## src/rtl/pc_pkg.sv

```systemverilog
// pc_pkg: shared types and constants for the program-counter unit.
//   cond_t     - 3-bit branch condition codes
//   pc_state_t - PC unit control FSM states
//   FLAG_*     - bit positions of Z, V, N inside the {N,V,Z} flags vector
package pc_pkg;

  typedef enum logic [2:0] {
    COND_NE  = 3'b000,
    COND_EQ  = 3'b001,
    COND_GT  = 3'b010,
    COND_LT  = 3'b011,
    COND_GE  = 3'b100,
    COND_LE  = 3'b101,
    COND_OVF = 3'b110,
    COND_AL  = 3'b111
  } cond_t;

  typedef enum logic {
    ST_RUN    = 1'b0,
    ST_HALTED = 1'b1
  } pc_state_t;

  localparam int FLAG_Z = 0;
  localparam int FLAG_V = 1;
  localparam int FLAG_N = 2;

endpackage

```

## src/rtl/pc_unit_branch_cond_eval.sv

```systemverilog
// branch_cond_eval: purely combinational branch condition evaluator.
// Ports:
//   cond     in  [2:0]  condition code (cond_t encoding)
//   flags    in  [2:0]  {N, V, Z}
//   cond_met out        1 when the condition holds for the given flags
module branch_cond_eval
  import pc_pkg::*;
(
  input  logic [2:0] cond,
  input  logic [2:0] flags,
  output logic       cond_met
);

  logic flag_n;
  logic flag_v;
  logic flag_z;

  assign flag_n = flags[FLAG_N];
  assign flag_v = flags[FLAG_V];
  assign flag_z = flags[FLAG_Z];

  always_comb begin
    cond_met = 1'b0;
    case (cond_t'(cond))
      COND_NE:  cond_met = ~flag_z;
      COND_EQ:  cond_met = flag_z;
      COND_GT:  cond_met = ~flag_z & ~flag_n;
      COND_LT:  cond_met = flag_n;
      // Z | (~Z & ~N) reduces to Z | ~N
      COND_GE:  cond_met = flag_z | ~flag_n;
      COND_LE:  cond_met = flag_n | flag_z;
      COND_OVF: cond_met = flag_v;
      COND_AL:  cond_met = 1'b1;
      default:  cond_met = 1'b0;
    endcase
  end

endmodule

```

## src/rtl/pc_unit.sv

```systemverilog
// pc_unit: architectural program counter with branch resolution and
// stall/halt control for the single-cycle core.
// Ports:
//   clk, rst   clock (rising edge), asynchronous active-high reset
//   stall      hold PC and state this cycle (wins over halt)
//   halt       HLT decoded this cycle (wins over branch)
//   br_valid   current instruction is a branch
//   br_mode    0 = PC-relative, 1 = register-indirect
//   cond       branch condition code
//   flags      {N, V, Z}
//   imm        signed branch offset in half-words
//   br_target  register target for indirect branches
//   pc         registered current PC
//   pc_next    combinational next-PC candidate
//   taken      combinational branch-taken indication (0 while halted)
//   halted     registered, FSM is in HALTED
//   br_count   [optional, PC_BRANCH_COUNT_EN] saturating count of taken
//              branches that actually updated the PC
module pc_unit
  import pc_pkg::*;
#(
  parameter int                DATA_W   = 16,
  parameter int                IMM_W    = 9,
  parameter logic [DATA_W-1:0] RESET_PC = '0
) (
  input  logic                    clk,
  input  logic                    rst,
  input  logic                    stall,
  input  logic                    halt,
  input  logic                    br_valid,
  input  logic                    br_mode,
  input  logic [2:0]              cond,
  input  logic [2:0]              flags,
  input  logic signed [IMM_W-1:0] imm,
  input  logic [DATA_W-1:0]       br_target,
  output logic [DATA_W-1:0]       pc,
  output logic [DATA_W-1:0]       pc_next,
  output logic                    taken,
  output logic                    halted
`ifdef PC_BRANCH_COUNT_EN
  ,
  output logic [31:0]             br_count
`endif
);

  pc_state_t                state_p0;
  pc_state_t                state_d;
  logic [DATA_W-1:0]        pc_p0;
  logic [DATA_W-1:0]        pc_d;
  logic                     cond_met;
  logic [DATA_W-1:0]        seq_pc;
  logic [DATA_W-1:0]        rel_pc;
  logic [DATA_W-1:0]        reg_pc;
  logic signed [DATA_W-1:0] imm_ext;
  logic signed [DATA_W-1:0] rel_off;
  logic                     pc_upd;

  branch_cond_eval u_cond (
    .cond     (cond),
    .flags    (flags),
    .cond_met (cond_met)
  );

  assign imm_ext = DATA_W'(imm);
  assign rel_off = imm_ext <<< 1;
  assign seq_pc  = pc_p0 + DATA_W'(2);
  assign rel_pc  = seq_pc + $unsigned(rel_off);
  // Indirect targets are half-word aligned; bit 0 of the register is dropped.
  assign reg_pc  = br_target & {{(DATA_W-1){1'b1}}, 1'b0};

  assign taken   = br_valid & cond_met & (state_p0 == ST_RUN);
  assign pc_next = !taken ? seq_pc : (br_mode ? reg_pc : rel_pc);
  assign pc_upd  = (state_p0 == ST_RUN) & ~stall & ~halt;

  assign pc      = pc_p0;
  assign halted  = (state_p0 == ST_HALTED);

  always_comb begin
    state_d = state_p0;
    pc_d    = pc_p0;
    case (state_p0)
      ST_RUN: begin
        if (!stall) begin
          if (halt) state_d = ST_HALTED;
          else      pc_d    = pc_next;
        end
      end
      ST_HALTED: begin
        state_d = ST_HALTED;
      end
      default: state_d = ST_RUN;
    endcase
  end

  // Stage p0: architectural PC and control state
  always_ff @(posedge clk or posedge rst) begin
    if (rst) begin
      state_p0 <= ST_RUN;
      pc_p0    <= RESET_PC;
    end else begin
      state_p0 <= state_d;
      pc_p0    <= pc_d;
    end
  end

`ifdef PC_BRANCH_COUNT_EN
  function automatic logic [31:0] sat_inc(input logic [31:0] v);
    return (v == 32'hFFFF_FFFF) ? v : v + 32'd1;
  endfunction

  always_ff @(posedge clk or posedge rst) begin
    if (rst)                  br_count <= '0;
    else if (taken && pc_upd) br_count <= sat_inc(br_count);
  end
`endif

endmodule
```

## config.mk

```make
export PLATFORM = ihp-sg13g2
export DESIGN_NAME = pc_unit
export DESIGN_NICKNAME = d
export VERILOG_FILES = /design/src/rtl/pc_pkg.sv /design/src/rtl/pc_unit_branch_cond_eval.sv /design/src/rtl/pc_unit.sv
export SDC_FILE = /design/constraint.sdc
export NUM_CORES = 1
export LEC_CHECK = 0
export BUFFER_PORTS_ARGS = -buffer_cell sg13g2_buf_4
export CORE_AREA = 20 20 152 155
export CTS_CLUSTER_DIAMETER = 200
export DETAILED_ROUTE_END_ITERATION = 8
export DIE_AREA = 0 0 172 175
export HOLD_SLACK_MARGIN = 0.03
export PLACE_DENSITY = 0.44
export SYNTH_ARGS = -nofsm -noshare
export SYNTH_HDL_FRONTEND = slang
export SYNTH_HIERARCHICAL = 1
export SYNTH_SLANG_ARGS = --single-unit
```

## constraint.sdc

```tcl
create_clock -name clk -period 2.5 [get_ports clk]
set_input_delay 0.25 -clock clk [delete_from_list [all_inputs] [get_ports clk]]
set_output_delay 0.25 -clock clk [all_outputs]
set_load 0.05 [all_outputs]
```

==> flow_summary_export.csv, run 1 <==
group,metric,value,unit
hold_path,hold_path_class,"primary input to register",
drt,metal2Wirelength,6070,um
logic_synthesis,yosysUniqueCellTypes,38,
sta,worst_slack,0.0524,ns
flow_run,maxCapViolCount,0,
worst_setup_path,worst-path-buf-inv,2,
worst_setup_path,cp_data_arrival_time,2.20,ns
sta,setup_tns,0,ns
final_layout,final_common_cell,"buf_4",
worst_setup_path,reg2reg_slack,0.48,ns
clock_tree,htree_levels,2,
floorplan,die_h,175,um
logic_synthesis,synth_mux_area_frac,0.0733,
drt,dr.pass1.iters,4,
worst_setup_path,worst_path_largest_cell_delay,0.22,ns
drt,drt-total-wl,11900,um
worst_setup_path,critPathRequiredTime,2.25,ns
clock_tree,clock-sinks,17,
worst_setup_path,crit_slowest_cell,"a221oi_1",
final_layout,final_cell_mix,"74 x buf_4, 47 x buf_1, 42 x nand2_1",
drt,metal3_length,5700,um
logic_synthesis,synth_xor_area_frac,0.0881,
sta,drv_fanout,0,
logic_synthesis,syn_area_per_cell,12.2,um2
clock_tree,path_clk_slew,0.04,ns
drt,metal4RoutedLength,156,um
global_route,track_usage,0.0525,
placement,gp_congestion,0.512,
logic_synthesis,synthesis.area,4290,um2
worst_setup_path,reg2reg_depth,12,
worst_setup_path,r2r_start,"pc[2]",
floorplan,taps,0,
pwr,peakVddDrop,8.17,mV
drt,avgRoutedWirePerCell,25.8,um
clock_tree,cts_buffers,5,
global_route,grt_first_pass_wirelength,18000,um
sta,skew,0.00949,ns
floorplan,fp-row-count,35,
placement,port_buffers,69,
sta,max_freq,0.409,GHz
global_route,gr-total-overflow,0,
logic_synthesis,synthTopCellsByArea,"dfrbpq_1 19%, xnor2_1 7.5%, nand2_1 7.1%",
global_route,grt_pass1_vias,2776,
sta,slew_viol_final,0,
logic_synthesis,synthesis.nets,387,
final_layout,final_cell_area,5550,um2
final_layout,area_growth,29.4,%
final_layout,diodes,0,
floorplan,ios,71,
worst_setup_path,critPathMaxFanout,6,
drt,drc,0,
placement,dp_slack,0.0603,ns
run_status,run_status,"finished, final reports clean",
worst_setup_path,path_cells,"and2_1 > a221oi_1 > buf_2 > a21o_2 > nand4_1 > nand4_1 > nand3b_1 > or3_1 > a221oi_1 > mux2_1 > a221oi_1 > buf_4",
clock_tree,clk_latency,0.19,ns
logic_synthesis,synth_top_area_cell,"dfrbpq_1",
clock_tree,cts_hold_buf,0,
sta,slew_headroom,0.875,
worst_setup_path,reg2reg_to,"pc[13]",
placement,placed_cell_area,5310,um2
logic_synthesis,synth_top_area_frac,0.194,
drt,ant_nets,0,
global_route,grt_max_degree,9,
final_layout,drive_above_1_share,0.232,
worst_setup_path,cp.depth,12,
final_layout,finish.utilization,0.319,
floorplan,dieWidth,172,um
sta,setup-violations-final,0,
logic_synthesis,synthSimpleGateAreaFrac,0.352,
worst_setup_path,endpoint_kind,"primary output",
drt,post_drt_via_cell_ratio,5.94,
clock_tree,tritoncts,"built",
drt,drt_iter0_drc,119,
sta,hold_viol,0,
worst_setup_path,setup.worst_path.class,"register to primary output",
floorplan,initial_core_util,0.246,
sta,tightestPinTransition,0.312,ns
logic_synthesis,yosysWarnings,4,
sta,period_minus_slack,2.45,ns
worst_setup_path,path_delay_family,"compound AO/OA/AOI/OAI gates",
logic_synthesis,netlist_instances,350,
sta,final.period_utilization,0.979,
floorplan,core_area,17400,um2
drt,num_vias,2745,
global_route,antenna_found_initial,0,
hold_path,holdPathEnd,"halted",
placement,dp_hpwl,9940,um
pwr,total_power,1.34,mW
final_layout,nNetsFinal,498,
hold_path,worstHoldStart,"halt",
pwr,power_leakage,759,nW
hold_path,whs_path_depth,2,
worst_setup_path,worst_path_most_repeated_cell,"a221oi_1",
sta,rsz0062_at_grt,"yes",
logic_synthesis,yosysSeqAreaShare,0.194,
final_layout,fill_cells,1230,
logic_synthesis,ys_seq_elements,17,
pwr,pwr_density_cell,241,nW/um2
floorplan,die-area,30100,um2
logic_synthesis,synth_comb_area_leader,"simple AND/OR/NAND/NOR gates",
logic_synthesis,synth-compound-area-share,0.187,
worst_setup_path,start_kind,"register",
clock_tree,clockBufferDepth,2,
clock_tree,cts_root_buf,"buf_4",
-- cells in the mapped netlist, drive strengths merged --
cell and count:
nor4 6, nand3 15, o21ai 26, nand2b 6, a21o 8, and2 8
inv 29, or3 4, or2 1, nor3 20, mux2 17, a21oi 16
a22oi 17, xnor2 22, nor2 33, a221oi 9, and3 3, buf 20
nand3b 4, nand2 43, nand4 13, and4 4, dfrbpq 17, or4 1
xor2 4, nor2b 4
-- power by group --
group / switching, mW / internal (mW)
sequential: 0.0366 / 0.419
clock: 0.0802 / 0.0774
combinational: 0.430 / 0.292
total: 0.547 / 0.788
-- layout make-up --
cell class                 instances  area [um2]  share of cell area
inverter                          29         160              0.0288
sequential                        17         840               0.151
multi-input combinational        284        3040               0.549
clock buffer                       5        72.6              0.0131
clock inverter                     3        16.3             0.00294
timing repair buffer             124        1420               0.255
-- sequential cells by signal (all words and copies together) (netlist names) --
signal and flops:
pc 16, halted 1
-- metrics by stage --
step,hold WS (ns),std cells
2_1_floorplan,0.384,350
3_3_place_gp,0.275,440
3_5_place_dp,0.278,440
4_1_cts,0.252,452
5_1_grt,0.250,462
6_report,0.263,462
-- logic make-up (layout without fill, tap and decap cells) --
group	Yosys count	count (layout)
xor+xnor	26	26
flops	17	17
compound gates	76	76
mux	17	17
simple gates	165	165
buf+inv	49	161
-- worst max path at each step --
stage / from / to
3_5_place_dp: imm[2] / pc_next[13]
5_1_grt: pc[2] / pc_next[13]
3_3_place_gp: imm[2] / pc_next[13]
2_1_floorplan: pc[2] / pc_next[13]
4_1_cts: pc[2] / pc_next[13]
6_report: pc[2] / pc_next[13]
-- per-layer routing --
metal	part of all wire	track usage
Metal3	0.48	0.0915
Metal5	0	0
Metal2	0.51	0.121
Metal4	0.013	0
-- repair_timing --
action,CTS,global route
pin swaps,3,11
gates resized for setup,0,7
endpoints found under the setup margin,5,7
setup buffers,4,10
(Power assumes the default switching activity.)
==> run 2, diff against run 1 <==
--- a/config.mk
+++ b/config.mk
@@ -11,7 +11,7 @@
 export DETAILED_ROUTE_END_ITERATION = 8
 export DIE_AREA = 0 0 172 175
 export HOLD_SLACK_MARGIN = 0.03
-export PLACE_DENSITY = 0.44
+export PLACE_DENSITY = 0.53
 export SYNTH_ARGS = -nofsm -noshare
 export SYNTH_HDL_FRONTEND = slang
 export SYNTH_HIERARCHICAL = 1
==> flow_summary_export.csv, run 2 (synthesis results as in run 1) <==
group,metric,value,unit
flow_run,maxCapViolCount,0,
worst_setup_path,critPathRequiredTime,2.25,ns
sta,hold_viol,0,
final_layout,final_common_cell,"buf_4",
floorplan,dieWidth,172,um
pwr,peakVddDrop,5.13,mV
final_layout,area_growth,31.6,%
drt,drt_iter0_drc,106,
floorplan,die_h,175,um
floorplan,initial_core_util,0.246,
sta,tightestPinTransition,0.607,ns
clock_tree,tritoncts,"built",
sta,slew_viol_final,0,
final_layout,nNetsFinal,507,
pwr,net-switching-power,0.545,mW
clock_tree,path_clk_slew,0.04,ns
placement,dp_hpwl,9690,um
pwr,seq_power_share,0.342,
global_route,grt_pass1_vias,2806,
floorplan,core_area,17400,um2
drt,num_vias,2819,
final_layout,drive_above_1_share,0.229,
clock_tree,cts_root_buf,"buf_4",
global_route,grt_max_degree,9,
final_layout,final_cell_mix,"75 x buf_4, 58 x buf_1, 41 x nand2_1",
global_route,grt_first_pass_wirelength,17800,um
global_route,gr-total-overflow,0,
sta,setup-violations-final,0,
worst_setup_path,start_kind,"register",
floorplan,die-area,30100,um2
clock_tree,cts_buffers,5,
drt,ant_nets,0,
drt,avgRoutedWirePerCell,24.7,um
sta,worst_slack,0.0350,ns
drt,dr.pass1.iters,4,
pwr,comb_power_share,0.546,
floorplan,taps,0,
run_status,run_status,"finished, final reports clean",
clock_tree,clk_latency,0.19,ns
clock_tree,htree_levels,2,
placement,port_buffers,69,
pwr,power_leakage,762,nW
pwr,internal_power,0.798,mW
final_layout,layout.cells.non_filler,471,
global_route,antenna_found_initial,0,
pwr,switching_share,0.405,
sta,slew_headroom,0.758,
drt,post_drt_via_cell_ratio,5.99,
sta,rsz0062_at_grt,"yes",
drt,drc,0,
worst_setup_path,worst_path_largest_cell_delay,0.23,ns
pwr,total_power,1.34,mW
final_layout,largest_register_ffs,16,
floorplan,fp-row-count,35,
drt,metal4RoutedLength,311,um
clock_tree,clock-sinks,17,
placement,dp_slack,0.0334,ns
sta,max_freq,0.406,GHz
global_route,track_usage,0.0509,
worst_setup_path,crit_slowest_cell,"dfrbpq_2",
worst_setup_path,setup.worst_path.class,"register to primary output",
hold_path,hold_path_class,"primary input to register",
sta,final.period_utilization,0.986,
placement,gp_congestion,0.498,
worst_setup_path,critPathMaxFanout,8,
floorplan,ios,71,
sta,skew,0.00481,ns
clock_tree,cts_hold_buf,0,
drt,metal2Wirelength,5760,um
final_layout,fill_cells,1191,
placement,placed_cell_area,5300,um2
placement,dp_cells,436,
final_layout,diodes,0,
pwr,p_clk_frac,0.112,
pwr,pwr_density_cell,238,nW/um2
drt,drt-total-wl,11600,um
clock_tree,clockBufferDepth,2,
sta,drv_fanout,0,
final_layout,final_cell_area,5640,um2
sta,period_minus_slack,2.46,ns
worst_setup_path,path_cells,"a21oi_2 > a221oi_1 > buf_2 > a21o_2 > nand4_1 > nand4_1 > nand3b_1 > or3_1 > a221oi_1 > buf_2 > mux2_1 > a221oi_1 > buf_4",
worst_setup_path,cp_data_arrival_time,2.21,ns
worst_setup_path,endpoint_kind,"primary output",
worst_setup_path,worst_path_most_repeated_cell,"a221oi_1",
drt,metal3_length,5560,um
[run 2: cell types whose count changed in the layout (fill, tap and decap cells not counted), sizes merged]
cell,delta
buf,+9
[run 2: critical path: cells and delay by family (launching register included)]
kind | cells | cell delay [ns]
flip-flops | 1 | 0.23
AO/OA/AOI/OAI | 5 | 0.63
AND/OR/NAND/NOR | 4 | 0.58
multiplexers | 1 | 0.16
buffers and inverters | 3 | 0.42
[run 2: what timing repair did]
item                                    CTS  global route
pin swaps                                11            13
resized for setup                         2             9
setup buffers                            10            17
cloned                                    0             0
endpoints found under the setup margin    2             7
[run 2: area by class of cell]
| class | count | area, um2 | area share |
|---|---|---|---|
| inverters | 29 | 160 | 0.0283 |
| clock inverters | 3 | 16.3 | 0.00289 |
| repair buffers | 133 | 1500 | 0.265 |
| flip-flops and latches | 17 | 840 | 0.149 |
| clock buffers | 5 | 72.6 | 0.0129 |
| multi-input cells | 284 | 3060 | 0.542 |
[run 2: final timing paths]
check | from | endpoint | slack [ns] | cells after the start
min | halt | halted | 0.26 | 2
max in group asynchronous | rst | pc[15] | 1.90 | 3
min reg2reg | pc[0] | pc[0] | 0.29 | 2
max reg2reg | pc[3] | pc[13] | 0.41 | 14
max | pc[3] | pc_next[13] | 0.04 | 13
min in group asynchronous | rst | halted | 0.28 | 2
[run 2: metrics by stage]
| stage | hold WS (ns) | setup TNS [ns] | utilization |
|---|---|---|---|
| floorplan | 0.384 | -0.180 | - |
| global placement | 0.278 | 0 | 0.305 |
| detailed placement | 0.277 | 0 | 0.305 |
| CTS | 0.256 | 0 | 0.315 |
| global route | 0.251 | -0.344 | 0.324 |
| finish | 0.265 | 0 | 0.324 |
[run 2: layer usage]
layer,vias up,part of all wire,GRT usage
Metal3,59,0.48,0.0895
Metal1,1486,-,-
Metal4,0,0.027,0
Metal5,-,0,0
Metal2,1274,0.50,0.117
[run 2: power groups by stage]
stage	clock, mW	combinational, mW	sequential [mW]
4_1_cts	0.154	0.723	0.459
3_3_place_gp	0	0.693	0.463
5_1_grt	0.165	0.791	0.466
6_report	0.151	0.733	0.460
3_5_place_dp	0	0.699	0.464
2_1_floorplan	0	0.427	0.523
